===== config.mk =====
export PLATFORM = asap7
export DESIGN_NAME = button_debouncer
export DESIGN_NICKNAME = d
export VERILOG_FILES = /design/src/rtl/button_debouncer.sv
export SDC_FILE = /design/constraint.sdc
export NUM_CORES = 1
export LEC_CHECK = 0
export ABC_AREA = 1
export BUFFER_PORTS_ARGS = -buffer_cell BUFx2_ASAP7_75t_R
export CAP_MARGIN = 20
export CORE_MARGIN = 1
export CORE_UTILIZATION = 55
export CORNER = TC
export CTS_BUF_LIST = BUFx4_ASAP7_75t_R BUFx8_ASAP7_75t_R BUFx16f_ASAP7_75t_R
export DETAILED_ROUTE_END_ITERATION = 12
export PLACE_DENSITY = 0.78
export SETUP_SLACK_MARGIN = 5.0
export SYNTH_ARGS = -nofsm -noshare
export SYNTH_HDL_FRONTEND = slang
export SYNTH_SLANG_ARGS = --single-unit

===== constraint.sdc =====
# times in ps, capacitances in fF
create_clock -name clk -period 220 [get_ports clk]
set_input_delay 33 -clock clk [delete_from_list [all_inputs] [get_ports clk]]
set_output_delay 33 -clock clk [all_outputs]
set_load 3 [all_outputs]

===== src/rtl/button_debouncer.sv =====
// Push-button debouncer: synchronizes a raw input, qualifies each new level
// for DEBOUNCE_CYCLES cycles and reports level plus edge pulses.
//
// Ports:
//   clk        - system clock, all state on rising edge
//   rst_n      - asynchronous active-low reset
//   in         - raw asynchronous button/switch level
//   level      - debounced registered level
//   rise_pulse - one-cycle pulse when level goes 0->1
//   fall_pulse - one-cycle pulse when level goes 1->0
//   busy       - high while a candidate transition is being qualified

module button_debouncer #(
    parameter int DEBOUNCE_CYCLES = 1000000,
    parameter int SYNC_STAGES     = 2
) (
    input  logic clk,
    input  logic rst_n,
    input  logic in,
    output logic level,
    output logic rise_pulse,
    output logic fall_pulse,
    output logic busy
);

    localparam int CNT_W = $clog2(DEBOUNCE_CYCLES);
    localparam logic [CNT_W-1:0] CNT_LAST = CNT_W'(DEBOUNCE_CYCLES - 1);
    localparam logic [CNT_W-1:0] CNT_ONE  = CNT_W'(1);

    typedef enum logic [1:0] {
        STABLE_LOW,
        PEND_HIGH,
        STABLE_HIGH,
        PEND_LOW
    } state_t;

    logic [SYNC_STAGES-1:0] sync_ff;
    logic                   sync;
    state_t                 state;
    logic [CNT_W-1:0]       cnt;

    // Only the last stage is used; earlier stages may be metastable.
    always_ff @(posedge clk or negedge rst_n) begin
        if (!rst_n) begin
            sync_ff <= '0;
        end else begin
            sync_ff <= {sync_ff[SYNC_STAGES-2:0], in};
        end
    end

    assign sync = sync_ff[SYNC_STAGES-1];

    // cnt holds the number of consecutive qualifying samples seen so far;
    // acceptance happens on the sample that would make it DEBOUNCE_CYCLES,
    // so it never exceeds DEBOUNCE_CYCLES-1.
    always_ff @(posedge clk or negedge rst_n) begin
        if (!rst_n) begin
            state      <= STABLE_LOW;
            cnt        <= '0;
            level      <= 1'b0;
            rise_pulse <= 1'b0;
            fall_pulse <= 1'b0;
            busy       <= 1'b0;
        end else begin
            rise_pulse <= 1'b0;
            fall_pulse <= 1'b0;
            unique case (state)
                STABLE_LOW: begin
                    if (sync) begin
                        state <= PEND_HIGH;
                        cnt   <= CNT_ONE;
                        busy  <= 1'b1;
                    end else begin
                        cnt   <= '0;
                        busy  <= 1'b0;
                    end
                end
                PEND_HIGH: begin
                    if (!sync) begin
                        state <= STABLE_LOW;
                        cnt   <= '0;
                        busy  <= 1'b0;
                    end else if (cnt == CNT_LAST) begin
                        state      <= STABLE_HIGH;
                        cnt        <= '0;
                        level      <= 1'b1;
                        rise_pulse <= 1'b1;
                        busy       <= 1'b0;
                    end else begin
                        cnt <= cnt + CNT_ONE;
                    end
                end
                STABLE_HIGH: begin
                    if (!sync) begin
                        state <= PEND_LOW;
                        cnt   <= CNT_ONE;
                        busy  <= 1'b1;
                    end else begin
                        cnt   <= '0;
                        busy  <= 1'b0;
                    end
                end
                PEND_LOW: begin
                    if (sync) begin
                        state <= STABLE_HIGH;
                        cnt   <= '0;
                        busy  <= 1'b0;
                    end else if (cnt == CNT_LAST) begin
                        state      <= STABLE_LOW;
                        cnt        <= '0;
                        level      <= 1'b0;
                        fall_pulse <= 1'b1;
                        busy       <= 1'b0;
                    end else begin
                        cnt <= cnt + CNT_ONE;
                    end
                end
            endcase
        end
    end

endmodule

-- Yosys cells after proc, flatten, opt, wreduce, memory -nomap -nowiden
Index checks and enable logic that the tools add are counted.
Widths: inputs -> output; s select.
- register bits: 28
- input port bits: 3
- $add $sub $neg: 1
- equality and inequality tests: 12
- muxes and demuxes: 29
- reductions and logical operators: 4
- operator list (kind ; count):
    $pmux 20 s4 ; 1
    $mux 20 ; 3
    $add 20x1->20 const B ; 1
    $eq 20x20->1 const B ; 1
    $mux 1 ; 16
    $mux 2 ; 6
    $ne 2x2->1 const B ; 6
    $pmux 2 s4 ; 1
    $ne 3x3->1 const B ; 2
    $reduce_and 5->1 ; 1
    $eq 2x2->1 const B ; 2
    $pmux 1 s4 ; 1
    $reduce_and 4->1 ; 1
    $eq 2x1->1 const B ; 1
    $logic_not 2->1 ; 1
    $pmux 1 s2 ; 1
    $reduce_bool 2->1 ; 1

-- Longest topological paths before layout
Gate-level depths: netlist of run 1.
- depth in word-level cells: 4
- depth in mapped cells: 9
- depth with buffers taken out: 8

-- Worst setup path before layout of run 1
Ideal clock, no wire load.
- path type: register -> register
- start: register cnt[0]
- end: register cnt[16]
- library setup time: 21.3 ps
- arrival: 235.2 ps
- data required time: 198.7 ps
- path slack: -36.5 ps
- cell stages (with the launch flop): 7
- cells stage by stage: DFFASRHQNx1 NOR2x2 NAND2x2 NOR3x1 NAND2x1 XNOR2x2 NOR2x1
- longest elaborated chain between the ends: 4
- RTL lines (element ; RTL line ; source):
    start: declaration ; 40 ; logic [CNT_W-1:0] cnt;
    start signal: assignment ; 90 ; cnt <= cnt + CNT_ONE;
    start signal: assignment ; 115 ; cnt <= cnt + CNT_ONE;
    $add 20x1->20 or $eq 20x20->1 (tied branches) ; -- ;
    $mux 20 * ; 83, 108 ;
    $mux 20 (on tied branches) ; 104, 79 ;
    $pmux 20 s4 * ; 67 ; unique case (state)
Every way passes the cells marked *; elsewhere a longest branch is shown, timed or not.
A chain may end at the register's enable or synchronous reset.

-- Worst setup path in the final report of run 1
- start: register cnt[11]
- end: register state[1]
- longest elaborated chain between the ends: 3
- RTL lines (element ; RTL line ; source):
    $eq 20x20->1 * ; 83, 108 ;
    $ne 3x3->1 (no line) ; -- ;
    $reduce_and 4->1 (no line) * ; -- ;
    end signal: assignment ; 80 ; state <= STABLE_LOW;
    end signal: assignment ; 84 ; state <= STABLE_HIGH;
    end signal: assignment ; 109 ; state <= STABLE_LOW;
    end: declaration ; 39 ; state_t state;
Marked as above.

==> flow_summary.toml, run 1 <==
[outcome]
status = "complete, but fails checks"
failed_checks = "negative setup slack"

[floorplan]
io_pins = 7
rows = 23
start_util_pct = 57.9
die_w_um = 8.48
dieArea_um2 = 72.0
die-height_um = 8.48
core_area_um2 = 39.9

[clock_tree]
clockRootBuffer = "BUFx4"
clkTransAtPathRegs_ps = 30
clock_path_buffers = 2
cts_sinks = 28
cts_made_buffers = 3
cts_tree = "built"
clk_latency_ps = 56
htreeDepth = 1

[final_layout]
n_fill_cell = 176
syn2layout_area_growth_pct = 31.5
n_antenna_cell = 0
final_cell_mix = "37 x BUFx3, 28 x DFFASRHQNx1, 28 x TIEHIx1"
stdcell_area_um2 = 30.4
fin_nets = 239
final_common_cell = "BUFx3"
drive_above_1_share_pct = 38.3

[placement]
place_ws_ps = -21.8
placed_area_um2 = 28.9
dp_hpwl_um = 290
routabilityCongestion = 0.546
io_buffers = 6

[synth]
ys_ff_latch = 28
synth-seq-area-share_pct = 45.9
postSynthAreaPerCell_um2 = 0.145
syn_inst = 159
synth_cell_types = 23
synth_area_um2 = 23.1
synth_area_leaders = "DFFASRHQNx1 46%, NOR2x1 10%, NAND2x1 8.7%"
synth_area_leader_cell = "DFFASRHQNx1"
synth_top_area_share_pct = 45.9
ys.warnings.count = 1

[power]
ir_worst_vdd_mv = 4.76
power_frac_seq_pct = 34.0
pwr-share-comb_pct = 46.4
powerDensity_mw_per_mm2 = 12200
p_leak_uw = 0.0248
clkPwrFrac_pct = 19.6
power_switching_uw = 155
sw_frac_of_total_pct = 41.6
p_int_uw = 217

[global_routing]
grt_max_degree = 29
gr-total-overflow = 0
grt_pass1_wl_um = 647
gr-usage-all-layers_pct = 7.25
grt_pass1_vias = 1465

[drt]
vias = 1538
first_pass_iters = 3
avgViaCountPerCell = 5.47
drc_errors = 0
detail-route-antenna-nets = 0
wl_um = 382
wl_per_cell_um = 1.36
drtIter0Drc = 28

[setup_path]
critical_path.max_stage_delay_ps = 72
cp-startpoint = "cnt[11]"
crit_top_cell = "AOI21x1"
slowest_stage = "DFFASRHQNx1"
r2r-start = "cnt[11]"
crit_chain = "AND2x2 > NAND2x1 > NOR3x1 > AOI21x1 > BUFx3 > NOR2x1 > AOI21x1"
cp_top_family = "simple AND/OR/NAND/NOR gates"
crit_path_start_kind = "flop"
regToRegSetupSlack_ps = -21
end_kind = "flop"
cp_num_buf_inv = 1
timing_worst_setup_path_type = "flop to flop"
required_ps = 261
crit_path_max_fanout = 5
arrival_ps = 282

[sta]
skew_ps = 3.70
slew_headroom_pct = 61.1
rsz0062_at_grt = "true"
hold_viol_final = 0
worst_slack_ps = -20.7
fmax_mhz = 4150
worst_pin_slew_ps = 124
setup_viol = 23
min_period_ps = 241
post-route-period-util_pct = 109
drv_slew = 0

[worst_hold_path]
min_path_type = "primary input to asynchronous set/reset pin"

[run]
maxCapViolations = 0
-- per-stage QoR --
step / TNS (ps) / hold WS (ps) / total power, uW / std cells / utilization (%)
finish: -357 / 6.91 / 372 / 281 / 76.2
global route: -557 / 7.65 / 384 / 281 / 76.2
CTS: -337 / 7.12 / 371 / 279 / 75.4
detailed placement: -285 / 38.5 / 287 / 267 / 72.4
global placement: -192 / 38.4 / 282 / 267 / 72.4
floorplan: -435 / 11.8 / 241 / 186 / -
-- sequential cells by signal (all words and copies together), names as in the netlist --
| signal | cells |
|---|---|
| rise_pulse | 1 |
| cnt | 20 |
| sync_ff | 2 |
| level | 1 |
| state | 2 |
| busy | 1 |
| fall_pulse | 1 |
-- per-layer routing --
layer	part of all wire, %	wire, um	GRT usage [%]
M7	0	0	0
M6	0	0	0
M5	1.3	5	1.44
M4	7.1	27	1.55
M3	57	219	17.2
M2	34	130	14.6
-- what timing repair did --
item,in CTS,in global routing
resized for setup,4,2
gates cloned,1,0
setup buffers,4,2
pin swaps,10,9
endpoints found under the setup margin,23,25
hold buffers,3,0
endpoints found under the hold margin,29,0
-- area by class of cell --
class / count / area [um2] / share of cell area, %
Tap cell: 46 / 1.34 / 4.41
Multi-Input combinational cell: 105 / 11.7 / 38.4
Timing Repair Buffer: 48 / 4.18 / 13.8
Inverter: 22 / 0.991 / 3.26
Clock buffer: 3 / 0.306 / 1.01
Sequential cell: 28 / 10.6 / 34.9
Clock inverter: 1 / 0.0729 / 0.240
Tie cell: 28 / 1.22 / 4.03
-- worst paths after layout --
kind	cells past startpoint	to
max	7	state[1]
min	2	fall_pulse
max reg2reg	7	state[1]
min reg2reg	1	sync_ff[1]
max in group asynchronous	2	cnt[6]
min in group clk	3	sync_ff[0]
-- cell families after synthesis --
kind of cell | count (synthesis) | synth area share, %
simple gates | 81 | 35.8
other cells | 1 | 0.189
flops | 28 | 45.9
compound gates | 17 | 7.69
xor+xnor | 7 | 4.85
buf+inv | 25 | 5.55
-- Yosys cell counts (all sizes together) --
master and instances:
XOR2 4, NAND3 2, OR3 3, OR2 2, OAI21 3, XNOR2 3
NOR3 3, TIEHI 1, INV 22, DFFASRHQN 28, OA21 4, BUF 3
AOI21 5, NAND2 24, AND2 8, NOR2 28, AO21 5, AND3 11
-- worst reg2reg max path, stage delays in order (launching register included) --
cell and delay [ps]:
DFFASRHQNx1 72, AND2x2 30, NAND2x1 19, NOR3x1 25, AOI21x1 21, BUFx3 28, NOR2x1 17, AOI21x1 14
-- power groups by stage --
stage	sequential [uW]	clock, uW	combinational [uW]
3_5_place_dp	130	0	157
3_3_place_gp	129	0	152
4_1_cts	127	75.1	169
5_1_grt	128	76.5	180
2_1_floorplan	134	0	107
6_report	127	72.9	173
Note: power is estimated with default switching activity, not from simulation.
==> inputs of run 2 (changes only) <==
- HOLD_SLACK_MARGIN: not set -> 8.0
- SETUP_SLACK_MARGIN: 5.0 -> 50.0
==> flow_summary.toml, run 2 (synthesized netlist as in run 1, its figures left out) <==
[run]
maxCapViolations = 0

[floorplan]
dieArea_um2 = 72.0
io_pins = 7
core_area_um2 = 39.9
die-height_um = 8.48
rows = 23
start_util_pct = 57.9
die_w_um = 8.48

[drt]
drc_errors = 0
vias = 1508
wl_per_cell_um = 1.28
drtIter0Drc = 16
detail-route-antenna-nets = 0
wl_um = 366
first_pass_iters = 3
avgViaCountPerCell = 5.29

[clock_tree]
cts_made_buffers = 3
clkTransAtPathRegs_ps = 29
cts_tree = "built"
clk_latency_ps = 55
clockRootBuffer = "BUFx4"
htreeDepth = 1
clock_path_buffers = 2
cts_sinks = 28

[sta]
setup_viol = 23
post-route-period-util_pct = 110
whs_ps = 8.61
slew_headroom_pct = 62.4
rsz0062_at_grt = "true"
skew_ps = 3.34
drv_slew = 0
min_period_ps = 242
hold_viol_final = 0
worst_pin_slew_ps = 120
worst_slack_ps = -21.8
fmax_mhz = 4140

[power]
p_int_uw = 226
ir_worst_vdd_mv = 4.86
p_leak_uw = 0.0259
powerDensity_mw_per_mm2 = 12200
sw_frac_of_total_pct = 40.1
power_switching_uw = 151
pwr-share-comb_pct = 46.8
power_frac_seq_pct = 34.0
clkPwrFrac_pct = 19.2

[final_layout]
syn2layout_area_growth_pct = 34.2
fin_nets = 243
stdcell_area_um2 = 31.0
final_cell_mix = "43 x BUFx3, 28 x DFFASRHQNx1, 28 x TIEHIx1"
reg_top3 = "cnt (20), state (2), sync_ff (2)"
final_util_pct = 77.8
drive_above_1_share_pct = 40.6
final_common_cell = "BUFx3"
n_antenna_cell = 0
largest_register_ff_count = 20
top_register = "cnt"

[global_routing]
grt_use_m2_pct = 15.5
globalRoutem3Util_pct = 16.3
use_m4_pct = 1.61
gr-total-overflow = 0
grt_pass1_wl_um = 649
globalRoute.busiestLayer = "M3"
grt_max_degree = 29
grt_pass1_vias = 1535
gr-usage-all-layers_pct = 7.16

[setup_path]
arrival_ps = 284
crit_path_max_fanout = 6
end_kind = "flop"
required_ps = 262
timing_worst_setup_path_type = "flop to flop"
crit_path_start_kind = "flop"

[outcome]
failed_checks = "negative setup slack"
status = "complete, but fails checks"

[placement]
placed_area_um2 = 28.7
dp_hpwl_um = 285
io_buffers = 6
routabilityCongestion = 0.522

[worst_hold_path]
min_path_type = "primary input to asynchronous set/reset pin"
run 2: cell types whose count changed in the layout (fill, tap and decap cells not counted), sizes merged:
cell,delta
BUF,+4
run 2: power groups by stage:
stage / registers [uW] / logic [uW] / clock network [uW]
2_1_floorplan: 134 / 107 / 0
3_3_place_gp: 132 / 151 / 0
3_5_place_dp: 133 / 153 / 0
4_1_cts: 128 / 169 / 74.9
5_1_grt: 129 / 186 / 77.0
6_report: 129 / 177 / 72.4
run 2: area by class of cell:
type | instances | area [um2]
fill | 199 | 8.86
tie | 28 | 1.22
sequential | 28 | 10.6
timing repair buffer | 52 | 4.64
clock inverter | 1 | 0.0729
tap | 46 | 1.34
multi-input combinational | 105 | 11.8
inverter | 22 | 1.01
clock buffer | 3 | 0.306
run 2: final timing paths:
check                           start          to  slack, ps  depth (start not counted)
max                            cnt[9]     cnt[18]        -22                          7
min                             rst_n  fall_pulse          9                          2
max reg2reg                    cnt[9]     cnt[18]        -22                          7
min reg2reg                sync_ff[0]  sync_ff[1]         46                          1
max in group asynchronous       rst_n  sync_ff[1]        185                          2
min in group clk                   in  sync_ff[0]         25                          4
run 2: timing repair:
item	4_1_cts	5_1_grt
setup buffers	8	4
pin swaps	16	13
hold buffers	4	0
setup endpoints to repair	30	30
cloned	0	0
hold endpoints to repair	29	0
gates resized for setup	14	0
run 2: worst max-delay path, cell delays in order (launching register included):
cell         delay [ps]
DFFASRHQNx1          77
NOR2x1               29
NAND2x2              18
NOR3x2               30
BUFx3                27
NAND3x1              11
AND2x2               24
NOR2x1                9
run 2: metrics by stage:
step	TNS, ps	setup slack (ps)	cells	total power, uW
2_1_floorplan	-435	-35.2	186	241
3_3_place_gp	-279	-17.4	265	283
3_5_place_dp	-385	-23.9	265	286
4_1_cts	-416	-22.3	281	372
5_1_grt	-557	-29.7	285	392
6_report	-330	-21.8	285	378
run 2: metal layers:
metal | up-vias | wire length, um
M7 | - | 0
M1 | 617 | -
M4 | 7 | 20
M2 | 837 | 140
M6 | 0 | 0
M3 | 47 | 202
M5 | 0 | 3
==> inputs of run 3 (changes only) <==
==> constraint.sdc (replaced) <==
# times in ps, capacitances in fF
create_clock -name clk -period 220 [get_ports clk]
set_input_delay 0 -clock clk [delete_from_list [all_inputs] [get_ports clk]]
set_output_delay 0 -clock clk [all_outputs]
set_load 3 [all_outputs]
==> flow_summary.toml, run 3 (synthesized netlist as in run 1, its figures left out) <==
[setup_path]
required_ps = 260
crit_chain = "NOR2x2 > NAND2x2 > NOR3x1 > AOI21x1 > BUFx6f > AND3x2"
timing_worst_setup_path_type = "flop to flop"
critical_path.max_stage_delay_ps = 76
slowest_stage = "DFFASRHQNx1"
crit_path_start_kind = "flop"
arrival_ps = 284
reg2regPathDepth = 6
crit_path_max_fanout = 9
end_kind = "flop"

[placement]
dp_hpwl_um = 285
placed_area_um2 = 28.7
dpl.cell_count = 265
io_buffers = 6
place_ws_ps = -23.9
routabilityCongestion = 0.522

[floorplan]
die_w_um = 8.48
dieArea_um2 = 72.0
rows = 23
core_area_um2 = 39.9
io_pins = 7
die-height_um = 8.48
start_util_pct = 57.9

[final_layout]
final_common_cell = "BUFx3"
final_util_pct = 77.7
stdcell_area_um2 = 31.0
n_fill_cell = 200
multiInputGateArea_um2 = 11.8
syn2layout_area_growth_pct = 34.1
drive_above_1_share_pct = 40.8
fin_nets = 244
largest_register_ff_count = 20
top_register = "cnt"
reg_top3 = "cnt (20), state (2), sync_ff (2)"
stdcell_count = 286
seq_area_um2 = 10.6
n_antenna_cell = 0
final_cell_mix = "36 x BUFx3, 28 x DFFASRHQNx1, 28 x TIEHIx1"

[drt]
wl_per_cell_um = 1.32
drc_errors = 0
first_pass_iters = 3
vias = 1534
wl_um = 377
avgViaCountPerCell = 5.36
detail-route-antenna-nets = 0
drtIter0Drc = 18

[sta]
skew_ps = 3.71
slew_headroom_pct = 62.3
worst_slack_ps = -24.1
drv_slew = 0
post-route-period-util_pct = 111
min_period_ps = 244
rsz0062_at_grt = "true"
setup_viol = 23
whs_ps = 7.74
fmax_mhz = 4100
worst_pin_slew_ps = 121
hold_viol_final = 0

[power]
clkPwrFrac_pct = 19.6
power_switching_uw = 152
p_int_uw = 220
sw_frac_of_total_pct = 40.9
p_leak_uw = 0.0255
powerDensity_mw_per_mm2 = 12000
power_frac_seq_pct = 34.8
pwr-share-comb_pct = 45.7
ir_worst_vdd_mv = 4.79

[worst_hold_path]
min_path_type = "primary input to flop"
min_path_cells = 5

[clock_tree]
cts_sinks = 28
clock_path_buffers = 2
clockRootBuffer = "BUFx4"
htreeDepth = 1
cts_made_buffers = 3
clkTransAtPathRegs_ps = 30
clk_latency_ps = 56
cts_tree = "built"

[outcome]
status = "complete, but fails checks"
failed_checks = "negative setup slack"

[global_routing]
grt_pass1_wl_um = 672
gr-usage-all-layers_pct = 7.43
gr-total-overflow = 0
grt_pass1_vias = 1554
grt_max_degree = 29

[run]
maxCapViolations = 0
==> run 3: cell count changes in the layout (fill, tap and decap cells not counted), sizes merged <==
cell  change
BUF       +1
==> run 3: final timing paths <==
path / start / endpoint / slack [ps]
max in group asynchronous: rst_n / cnt[9] / 168
min in group asynchronous: rst_n / cnt[16] / 22
worst min register to register: sync_ff[0] / sync_ff[1] / 47
worst max-delay path: cnt[0] / cnt[15] / -24
worst min-delay path: in / sync_ff[0] / 8
worst max register to register: cnt[0] / cnt[15] / -24
==> run 3: metrics by stage <==
stage	power, uW	TNS, ps
detailed placement	286	-385
floorplan	241	-435
CTS	369	-416
finish	372	-434
global route	386	-647
global placement	283	-279
==> run 3: what timing repair did <==
action	in CTS	in global routing
gates resized for setup	10	0
setup buffers	6	3
hold buffers	8	0
setup endpoints to repair	26	26
pin swaps	16	14
hold endpoints to repair	29	0
==> run 3: area by class of cell <==
type	count	share of cell area, %
flip-flops and latches	28	34.2
clock inverters	1	0.235
repair buffers	53	14.9
well taps	46	4.33
inverters	22	3.24
tie cells	28	3.95
multi-input cells	105	38.2
clock buffers	3	0.987
==> run 3: layer usage <==
layer	share of wire (%)	vias up	global-route usage, %	routed length (um)
M7	0	-	0	0
M6	0	0	0	0
M5	0.80	0	1.00	3
M4	5.8	7	1.67	22
M3	56	51	17.5	210
M2	37	857	15.5	140
M1	-	619	-	-
==> run 3: power groups by stage <==
stage	sequential (uW)	clock, uW	combinational (uW)
after floorplan	134	0	107
after global placement	132	0	151
after detailed placement	133	0	153
after CTS	128	74.9	165
after global routing	130	76.9	179
final	129	72.8	170
==> run 3: critical path: cells and delay by family (launching register included) <==
| family | cells | cell delay, ps |
|---|---|---|
| simple gates | 4 | 101 |
| flops | 1 | 76 |
| buf+inv | 1 | 26 |
| compound gates | 1 | 20 |
